`src/rtl/vldp_stream_ctrl.sv`:
```
// rtl/vldp_stream_ctrl.sv - decoder stream controller: reset sequencing, play/pause/stop FSM, word packer
module vldp_stream_ctrl #(
    parameter int IN_W       = 8,
    parameter int OUT_W      = 64,
    parameter int RST_CYCLES = 16,
    parameter int CNT_W      = 32
) (
    input  logic             sys_clk,
    input  logic             rst,
    input  logic             host_rst_req,
    input  logic             cmd_valid,
    input  logic [1:0]       cmd,
    input  logic             in_valid,
    output logic             in_ready,
    input  logic [IN_W-1:0]  in_data,
    output logic             out_valid,
    input  logic             out_ready,
    output logic [OUT_W-1:0] out_data,
    output logic             dec_rst_n,
    output logic [1:0]       state,
    output logic [CNT_W-1:0] stream_dat_count
);

    localparam int K    = OUT_W / IN_W;
    localparam int WC_W = (K > 2) ? $clog2(K) : 1;
    localparam int RC_W = (RST_CYCLES > 1) ? $clog2(RST_CYCLES) : 1;
    localparam logic [WC_W-1:0] LAST_WORD = WC_W'(K - 1);
    localparam logic [RC_W-1:0] RC_LAST   = RC_W'(RST_CYCLES - 1);

    localparam logic [1:0] CMD_PLAY  = 2'b01;
    localparam logic [1:0] CMD_PAUSE = 2'b10;
    localparam logic [1:0] CMD_STOP  = 2'b11;

    typedef enum logic [1:0] {
        S_IDLE      = 2'd0,
        S_RESETTING = 2'd1,
        S_PLAY      = 2'd2,
        S_PAUSE     = 2'd3
    } state_t;

    state_t                 state_q, state_d;
    logic [RC_W-1:0]        rc_q, rc_d;
    logic                   host_rst_q;
    logic                   rst_edge;
    logic                   clear_all;
    logic                   accept;
    logic [WC_W-1:0]        wcnt_q;
    logic [OUT_W-IN_W-1:0]  acc_q;
    logic [OUT_W-1:0]       packed_word;

    assign rst_edge    = host_rst_req && !host_rst_q;
    assign state       = state_q;
    assign dec_rst_n   = (state_q != S_RESETTING);
    assign packed_word = {acc_q, in_data};

    // The last slot may only fill if the output register is free or draining this cycle.
    assign in_ready = (state_q == S_PLAY) &&
                      ((wcnt_q != LAST_WORD) || !out_valid || out_ready);
    assign accept   = in_valid && in_ready;

    always_ff @(posedge sys_clk) begin
        if (!rst) begin
            state_q    <= S_IDLE;
            rc_q       <= '0;
            host_rst_q <= 1'b0;
        end else begin
            state_q    <= state_d;
            rc_q       <= rc_d;
            host_rst_q <= host_rst_req;
        end
    end

    always_comb begin
        state_d   = state_q;
        rc_d      = rc_q;
        clear_all = 1'b0;
        if (rst_edge) begin
            state_d   = S_RESETTING;
            rc_d      = '0;
            clear_all = 1'b1;
        end else begin
            case (state_q)
                S_RESETTING: begin
                    if (rc_q == RC_LAST) state_d = S_IDLE;
                    else                 rc_d    = rc_q + RC_W'(1);
                end
                S_IDLE: begin
                    if (cmd_valid && cmd == CMD_PLAY) state_d = S_PLAY;
                end
                S_PLAY: begin
                    if (cmd_valid && cmd == CMD_PAUSE) begin
                        state_d = S_PAUSE;
                    end else if (cmd_valid && cmd == CMD_STOP) begin
                        state_d   = S_IDLE;
                        clear_all = 1'b1;
                    end
                end
                S_PAUSE: begin
                    if (cmd_valid && cmd == CMD_PLAY) begin
                        state_d = S_PLAY;
                    end else if (cmd_valid && cmd == CMD_STOP) begin
                        state_d   = S_IDLE;
                        clear_all = 1'b1;
                    end
                end
                default: state_d = S_IDLE;
            endcase
        end
    end

    // A word is shifted into the accumulator until the K-th arrives, which completes out_data.
    always_ff @(posedge sys_clk) begin
        if (!rst) begin
            wcnt_q           <= '0;
            acc_q            <= '0;
            out_valid        <= 1'b0;
            out_data         <= '0;
            stream_dat_count <= '0;
        end else if (clear_all) begin
            wcnt_q           <= '0;
            out_valid        <= 1'b0;
            stream_dat_count <= '0;
        end else begin
            if (out_valid && out_ready) out_valid <= 1'b0;
            if (accept) begin
                stream_dat_count <= stream_dat_count + CNT_W'(1);
                if (wcnt_q == LAST_WORD) begin
                    out_data  <= packed_word;
                    out_valid <= 1'b1;
                    wcnt_q    <= '0;
                end else begin
                    acc_q  <= packed_word[OUT_W-IN_W-1:0];
                    wcnt_q <= wcnt_q + WC_W'(1);
                end
            end
        end
    end

endmodule
```
`config.mk`:
```
export PLATFORM = asap7
export DESIGN_NAME = vldp_stream_ctrl
export DESIGN_NICKNAME = d
export VERILOG_FILES = /design/src/rtl/vldp_stream_ctrl.sv
export SDC_FILE = /design/constraint.sdc
export NUM_CORES = 1
export LEC_CHECK = 0
export BUFFER_PORTS_ARGS = -buffer_cell BUFx2_ASAP7_75t_R
export CORE_MARGIN = 0.75
export CORE_UTILIZATION = 37
export CORNER = WC
export CTS_CLUSTER_SIZE = 24
export DETAILED_ROUTE_END_ITERATION = 12
export PLACE_DENSITY = 0.6
export SETUP_SLACK_MARGIN = 5.0
export SLEW_MARGIN = 10
export SYNTH_ARGS = -nofsm -noshare
export SYNTH_HDL_FRONTEND = slang
export SYNTH_SLANG_ARGS = --single-unit
export TNS_END_PERCENT = 1
```
`constraint.sdc`:
```
# times in ps, capacitances in fF
create_clock -name sys_clk -period 710 [get_ports sys_clk]
set_input_delay 0 -clock sys_clk [delete_from_list [all_inputs] [get_ports sys_clk]]
set_output_delay 0 -clock sys_clk [all_outputs]
set_load 2 [all_outputs]
```
`asap7_excerpts/config.mk`:
```
# Some lines of asap7/config.mk
# A value set with ?= is a default, which the design's own settings replace.
export DONT_USE_CELLS          = *x1p*_ASAP7* *xp*_ASAP7*
export DONT_USE_CELLS          += SDF* ICG*
export IO_PLACER_H             ?= M4
export IO_PLACER_V             ?= M5
export MIN_ROUTING_LAYER       ?= M2
export MIN_CLK_ROUTING_LAYER   ?= M4
export MAX_ROUTING_LAYER       ?= M7
```
`asap7_excerpts/tech.lef`:
```
# Some lines of asap7/lef/asap7_tech_1x_201209.lef
LAYER M1
  TYPE ROUTING ;
  DIRECTION VERTICAL ;
  PITCH 0.036 ;
  WIDTH 0.018 ;
END M1
LAYER M2
  TYPE ROUTING ;
  DIRECTION HORIZONTAL ;
  WIDTH 0.018 ;
  PITCH 0.045 0.036 ;
END M2
LAYER M3
  TYPE ROUTING ;
  DIRECTION VERTICAL ;
  PITCH 0.036 ;
  WIDTH 0.018 ;
END M3
LAYER M4
  TYPE ROUTING ;
  DIRECTION HORIZONTAL ;
  PITCH 0.048 ;
  WIDTH 0.024 ;
END M4
LAYER M5
  TYPE ROUTING ;
  DIRECTION VERTICAL ;
  PITCH 0.048 ;
  WIDTH 0.024 ;
END M5
LAYER M6
  TYPE ROUTING ;
  DIRECTION HORIZONTAL ;
  PITCH 0.064 ;
  WIDTH 0.032 ;
END M6
LAYER M7
  TYPE ROUTING ;
  DIRECTION VERTICAL ;
  PITCH 0.064 ;
  WIDTH 0.032 ;
  TYPE ROUTING ;
  DIRECTION VERTICAL ;
END M7
# Some lines of asap7/lef/asap7sc7p5t_28_R_1x_220121a.lef
SITE asap7sc7p5t
  CLASS CORE ;
  SIZE 0.054 BY 0.270 ;
END asap7sc7p5t
```
`asap7_excerpts/setRC.tcl`:
```
# Some lines of asap7/setRC.tcl
# kohm/um and fF/um, for estimates until the routed wires are extracted.
set_layer_rc -layer M2 -resistance 4.62311E-02 -capacitance 1.84542E-01
set_layer_rc -layer M3 -resistance 3.63251E-02 -capacitance 1.53955E-01
set_layer_rc -layer M4 -resistance 2.03083E-02 -capacitance 1.89434E-01
set_layer_rc -layer M5 -resistance 1.93005E-02 -capacitance 1.71593E-01
set_layer_rc -layer M6 -resistance 1.18619E-02 -capacitance 1.76146E-01
set_layer_rc -layer M7 -resistance 1.25311E-02 -capacitance 1.47030E-01
set_wire_rc -signal -resistance 3.23151E-02 -capacitance 1.73323E-01
set_wire_rc -clock -resistance 5.13971E-02 -capacitance 1.44549E-01
```
`asap7_excerpts/cells.lib`:
```
/* Excerpt of the cell library that the flow read, with its values unchanged. It holds, for a
   selection of cell families, the type with the most total area after synthesis. Some cells of the
   worst setup path after layout are included. Some of that path's arcs have their delay table, with
   only the index points near the path's slews and loads. Units and nominal conditions, the same in
   each file, are given once. Other cells, attributes and tables are omitted. */
/* asap7/lib/NLDM/asap7sc7p5t_AO_RVT_SS_nldm_211120.lib.gz */
library (asap7sc7p5t_AO_RVT_SS_nldm_211120) {
  delay_model : table_lookup;
  capacitive_load_unit (1,ff);
  leakage_power_unit : "1pW";
  time_unit : "1ps";
  voltage_unit : "1V";
  nom_temperature : 100;
  nom_voltage : 0.63;
  operating_conditions (PVT_0P63V_100C) {
    process : 1;
    temperature : 100;
    voltage : 0.63;
  }
  lu_table_template (delay_template_7x7_x1) {
    variable_1 : input_net_transition;
    variable_2 : total_output_net_capacitance;
  }
  cell (AO21x1_ASAP7_75t_R) {
    area : 0.08748;
    pin (Y) {
      direction : output;
      function : "(A1 * A2) + (B)";
      timing () {
        related_pin : "A2";
        timing_sense : positive_unate;
        timing_type : combinational;
        cell_rise (delay_template_7x7_x1) {
          index_1 ("40, 80, 160, 320");
          index_2 ("0.72, 1.44");
          values ( \
            "34.8006, 40.0565", \
            "42.3147, 47.6701", \
            "53.1456, 58.6693", \
            "67.5889, 73.6681" \
          );
        }
      }
    }
    pin (A1) {
      direction : input;
      capacitance : 0.514506;
    }
    pin (A2) {
      direction : input;
      capacitance : 0.528252;
    }
    pin (B) {
      direction : input;
      capacitance : 0.529141;
    }
  }
}
/* asap7/lib/NLDM/asap7sc7p5t_INVBUF_RVT_SS_nldm_220122.lib.gz */
library (asap7sc7p5t_INVBUF_RVT_SS_nldm_211120) {
  lu_table_template (delay_template_7x7_x1) {
    variable_1 : input_net_transition;
    variable_2 : total_output_net_capacitance;
  }
  cell (BUFx2_ASAP7_75t_R) {
    area : 0.0729;
    leakage_power () {
      value : 1885.9;
    }
    pin (Y) {
      direction : output;
      function : "A";
      timing () {
        related_pin : "A";
        timing_sense : positive_unate;
        timing_type : combinational;
        cell_rise (delay_template_7x7_x1) {
          index_1 ("40, 80");
          index_2 ("11.52, 23.04");
          values ( \
            "70.2806, 107.291", \
            "80.8792, 117.768" \
          );
        }
      }
    }
    pin (A) {
      direction : input;
      capacitance : 0.5065;
    }
  }
  cell (INVx2_ASAP7_75t_R) {
    area : 0.05832;
    pin (Y) {
      direction : output;
      function : "!A";
      timing () {
        related_pin : "A";
        timing_sense : negative_unate;
        timing_type : combinational;
        cell_rise (delay_template_7x7_x1) {
          index_1 ("20, 40, 80, 160");
          index_2 ("2.88, 5.76");
          values ( \
            "19.3887, 28.6687", \
            "26.0429, 36.1645", \
            "34.8508, 49.1032", \
            "46.119, 65.9546" \
          );
        }
      }
    }
    pin (A) {
      direction : input;
      capacitance : 1.10936;
    }
  }
}
/* asap7/lib/NLDM/asap7sc7p5t_OA_RVT_SS_nldm_211120.lib.gz */
library (asap7sc7p5t_OA_RVT_SS_nldm_211120) {
  cell (OA211x2_ASAP7_75t_R) {
    area : 0.11664;
    leakage_power () {
      value : 2244.72;
    }
    pin (Y) {
      direction : output;
      function : "(A1 * B * C) + (A2 * B * C)";
    }
    pin (A1) {
      direction : input;
      capacitance : 0.452518;
    }
    pin (A2) {
      direction : input;
      capacitance : 0.481403;
    }
    pin (B) {
      direction : input;
      capacitance : 0.364942;
    }
    pin (C) {
      direction : input;
      capacitance : 0.375156;
    }
  }
}
/* asap7/lib/NLDM/asap7sc7p5t_SEQ_RVT_SS_nldm_220123.lib */
library (asap7sc7p5t_SEQ_RVT_SS_nldm_220123) {
  lu_table_template (delay_template_7x7) {
    variable_1 : input_net_transition;
    variable_2 : total_output_net_capacitance;
  }
  cell (DFFHQNx1_ASAP7_75t_R) {
    area : 0.2916;
    leakage_power () {
      value : 3148.24;
    }
    pin (QN) {
      direction : output;
      function : "IQN";
      timing () {
        related_pin : "CLK";
        timing_sense : non_unate;
        timing_type : rising_edge;
        cell_fall (delay_template_7x7) {
          index_1 ("20, 40, 80");
          index_2 ("2.88, 5.76");
          values ( \
            "95.7604, 114.813", \
            "102.591, 121.647", \
            "113.216, 132.27" \
          );
        }
      }
    }
    pin (CLK) {
      direction : input;
      capacitance : 0.446638;
    }
    pin (D) {
      direction : input;
      capacitance : 0.524726;
    }
    ff (IQN,IQNN) {
      clocked_on : "CLK";
      next_state : "!D";
    }
  }
}
/* asap7/lib/NLDM/asap7sc7p5t_SIMPLE_RVT_SS_nldm_211120.lib.gz */
library (asap7sc7p5t_SIMPLE_RVT_SS_nldm_211120) {
  lu_table_template (delay_template_7x7_x1) {
    variable_1 : input_net_transition;
    variable_2 : total_output_net_capacitance;
  }
  cell (AND3x1_ASAP7_75t_R) {
    area : 0.08748;
    pin (Y) {
      direction : output;
      function : "(A * B * C)";
      timing () {
        related_pin : "C";
        timing_sense : positive_unate;
        timing_type : combinational;
        cell_rise (delay_template_7x7_x1) {
          index_1 ("10, 20, 40");
          index_2 ("0.72, 1.44");
          values ( \
            "35.3801, 41.2775", \
            "37.4584, 43.3285", \
            "41.2338, 47.1267" \
          );
        }
      }
    }
    pin (A) {
      direction : input;
      capacitance : 0.548668;
    }
    pin (B) {
      direction : input;
      capacitance : 0.511133;
    }
    pin (C) {
      direction : input;
      capacitance : 0.510343;
    }
  }
  cell (AND4x1_ASAP7_75t_R) {
    area : 0.10206;
    pin (Y) {
      direction : output;
      function : "(A * B * C * D)";
      timing () {
        related_pin : "B";
        timing_sense : positive_unate;
        timing_type : combinational;
        cell_rise (delay_template_7x7_x1) {
          index_1 ("40, 80");
          index_2 ("2.88, 5.76, 11.52");
          values ( \
            "66.75, 86.3224, 123.52", \
            "75.4826, 95.1994, 132.571" \
          );
        }
      }
    }
    pin (A) {
      direction : input;
      capacitance : 0.553061;
    }
    pin (B) {
      direction : input;
      capacitance : 0.510941;
    }
    pin (C) {
      direction : input;
      capacitance : 0.507309;
    }
    pin (D) {
      direction : input;
      capacitance : 0.526481;
    }
  }
  cell (NAND2x1_ASAP7_75t_R) {
    area : 0.08748;
    leakage_power () {
      value : 1019.9;
    }
    pin (Y) {
      direction : output;
      function : "(!A) + (!B)";
    }
    pin (A) {
      direction : input;
      capacitance : 0.924899;
    }
    pin (B) {
      direction : input;
      capacitance : 0.924444;
    }
  }
}
```
The excerpt's cells in the synthesized netlist
instances and area
  cell type         count  area (sq um)
  DFFHQNx1          163    47.531
  OA211x2           123    14.347
  NAND2x1           120    10.498
  BUFx2             99     7.217
  AND3x1            26     2.274
  AND4x1            11     1.123
  AO21x1            9      0.787
  INVx2             1      0.058
  other types (23)  347    27.731
  total             899    111.566

Cell delays on the worst setup path of the routed design
With extracted wires. A load is pins plus wire; the timer also models wire resistance, so a delay can differ from the table's value at that load.

start of the path
  kind = flip-flop to flip-flop
  clock arrival at the launching flip-flop = 130.8 ps

arc by arc
  cell type  timing arc  transitions  input wire delay (ps)  input slew (ps)  fanout  load capacitance (fF)  arc delay (ps)  output arrival (ps)
  DFFHQNx1   CLK->QN     rise->fall   0.0                    29.0             5       4.32                   108.1           238.9
  INVx2      A->Y        fall->rise   0.4                    71.1             6       3.96                   37.8            277.0
  AND4x1     B->Y        rise->rise   0.3                    47.4             2       2.89                   68.3            345.7
  BUFx2      A->Y        rise->rise   0.2                    54.1             26      20.38                  98.6            444.4
  AND5x1     D->Y        rise->rise   5.0                    161.5            6       5.52                   112.5           561.9
  AO21x1     A2->Y       rise->rise   0.9                    96.6             1       0.65                   44.0            606.9
  AND3x1     C->Y        rise->rise   0.1                    18.5             1       0.57                   35.9            642.9

end of the path
  data arrival time = 642.9 ps
  required time = 813.2 ps
  slack = 170.3 ps

==> impl_metrics.ini <==
[synthesis]
synthCells = 899
synthSimpleGateAreaFrac = 0.194
synth_warnings = 1
yosysSeqAreaShare = 0.426
synth_comb_area_leader = buffers and inverters
synth_xor_area_frac = 0.0302
synth_area_um2 = 112
ys_types = 31
synth_seq_cells = 163
syn-num-nets = 915
synth_compound_area_frac = 0.152
synthAdderAreaFrac = 0
syn_avg_cell_area_um2 = 0.124
ys.flop_type = DFFHQNx1
synthArstFlopShare = 0

[job]
drv_cap = 0

[timing]
setup-tns-final_ps = 0
setup_slack_ps = 170
setup_violations = 0
fmax_mhz = 1850
post-route-min-period_ps = 540
worst_slew_pin_slew_ps = 228
rsz0062_at_grt = no
slew_headroom = 0.287
maxSlewViolCount = 0
final_min_period_over_clock_period = 0.760
hold_viol_final = 0
skew_ps = 15.0

[cts]
cts_inserted_buffers = 17
worstSkewPairLatency_ps = 131
postCtsSetupRepairBufs = 0
cts.sink_count = 163
clock_path_buffers = 2
cts_tree = done
cts-root-buf = BUFx4
h-tree-depth = 4
path_clk_slew_ps = 29
cts_hold_buf = 47
cts_repair_resize_count = 0

[power_and_ir_drop]
power_switching_w = 0.000110
power_leakage_nw = 1740
combPwrFrac = 0.032
power_density_nw_per_um2 = 3570
p_seq_frac = 0.498
total_power_w = 0.000435
p_sw_frac = 0.253
intPower_w = 0.000324
ir_drop_mv = 1.33
pwr-share-clk = 0.470

[critical_path]
path_class = flop to flop
critical_path.max_fanout = 26
start_kind = flop
cp.arrival_ps = 643
worst_ep_required_time_ps = 813
end_kind = flop

[layout]
drive_gt1_frac = 0.425
nFillCells = 1465
antenna_cells = 0
fin_area_um2 = 122
area_growth_pct = 9.15
layout_common_cells = BUFx2, INVx1, DFFHQNx1, OA211x2, NAND2x1
fin_nets = 944
layout_commonest_cell = BUFx2
fin_cells = 1069

[global_route]
grt_pass1_vias = 6246
grt_max_degree = 74
grt_overflow = 0
grt_pass1_wl_um = 3030
track_usage = 0.0647

[floorplan]
core_um2 = 300
num_rows = 64
die_h_um = 18.9
io_pins = 117
fp.dieW_um = 18.9
die-area_um2 = 356
initial_utilization = 0.372

[hold_path]
hold_class = input pin to flop

[routing]
drt-total-wl_um = 1910
dr_wl_m4_um = 128
drc = 0
num_vias = 6810
viasPerCell = 6.37
wl_m3_um = 864
dr.pass1.iters = 6
antenna_left = 0
wl_per_cell_um = 1.78
drt_iter0_drc = 253
wl_m2_um = 866

[place]
placed_area_um2 = 110
place.gp.congestion = 0.541
io_buffers = 116
post-dp-hpwl_um = 1290
pre_cts_ws_ps = 181
place_inst = 986

[run_status]
status = finished clean
per-layer routing:
| layer | track usage | up-vias | part of all wire |
|---|---|---|---|
| M3 | 0.118 | 267 | 0.45 |
| M7 | 0 | - | 0 |
| M6 | 0 | 0 | 0 |
| M5 | 0.0197 | 0 | 0.025 |
| M1 | - | 2811 | - |
| M2 | 0.158 | 3666 | 0.45 |
| M4 | 0.0208 | 66 | 0.067 |
registers in the layout, summed over array words and instances (netlist names):
| register | flops |
|---|---|
| out_data | 64 |
| wcnt_q | 3 |
| out_valid | 1 |
| acc_q | 56 |
| rc_q | 4 |
| host_rst_q | 1 |
| state | 2 |
| stream_dat_count | 32 |
worst max-delay path: stages (launching register included):
cell	delay [ps]
DFFHQNx1	108
INVx2	38
AND4x1	68
BUFx2	99
AND5x1	112
AO21x1	44
AND3x1	36
path summary, 6_finish.rpt:
check / slack (ps) / cells past startpoint / startpoint / endpoint
max: 170 / 6 / state[1] / stream_dat_count[26]
min: 0.7 / 3 / rst / rc_q[0]
max reg2reg: 170 / 6 / state[1] / stream_dat_count[26]
min reg2reg: 96 / 2 / stream_dat_count[2] / stream_dat_count[3]
stage by stage:
| stage | hold WS [ps] | util |
|---|---|---|
| 4_1_cts | 1.21 | 0.406 |
| 6_report | 0.706 | 0.407 |
| 2_1_floorplan | 10.9 | - |
| 3_3_place_gp | 43.7 | 0.368 |
| 5_1_grt | 0.423 | 0.407 |
| 3_5_place_dp | 42.9 | 0.368 |
power by group through the flow:
stage	combinational (W)	sequential, W	clock (W)
final	0.0000141	0.000217	0.000204
after floorplan	0.0000102	0.000225	0
after detailed placement	0.0000112	0.000225	0
after CTS	0.0000139	0.000217	0.000207
after global placement	0.0000113	0.000225	0
after global routing	0.0000150	0.000217	0.000214
synthesized netlist by cell type, drive strengths merged (6+ instances only):
master | n | area (um2)
AND2 | 24 | 2.10
AO21 | 9 | 0.787
NOR2 | 8 | 0.700
OR2 | 9 | 0.787
XNOR2 | 20 | 3.21
AND3 | 26 | 2.27
AND4 | 11 | 1.12
OR4 | 6 | 0.612
OR3 | 7 | 0.612
AND5 | 9 | 1.05
NAND2 | 121 | 10.6
NAND3 | 7 | 1.25
OA211 | 123 | 14.3
BUF | 170 | 14.8
DFFHQN | 163 | 47.5
OA21 | 7 | 0.714
INV | 166 | 7.28
layout make-up:
class | count | area, um2 | area share
flip-flops and latches | 163 | 47.5 | 0.390
well taps | 128 | 3.73 | 0.0307
inverters | 166 | 7.28 | 0.0597
clock inverters | 14 | 3.92 | 0.0322
repair buffers | 180 | 13.5 | 0.111
multi-input cells | 400 | 42.0 | 0.345
clock buffers | 18 | 3.81 | 0.0313
cell families after synthesis:
logic type / after synthesis
AO/OA/AOI/OAI: 148
buffers and inverters: 336
XOR/XNOR: 21
flip-flops: 163
AND/OR/NAND/NOR: 231
Note: power is estimated with default switching activity, not from simulation.
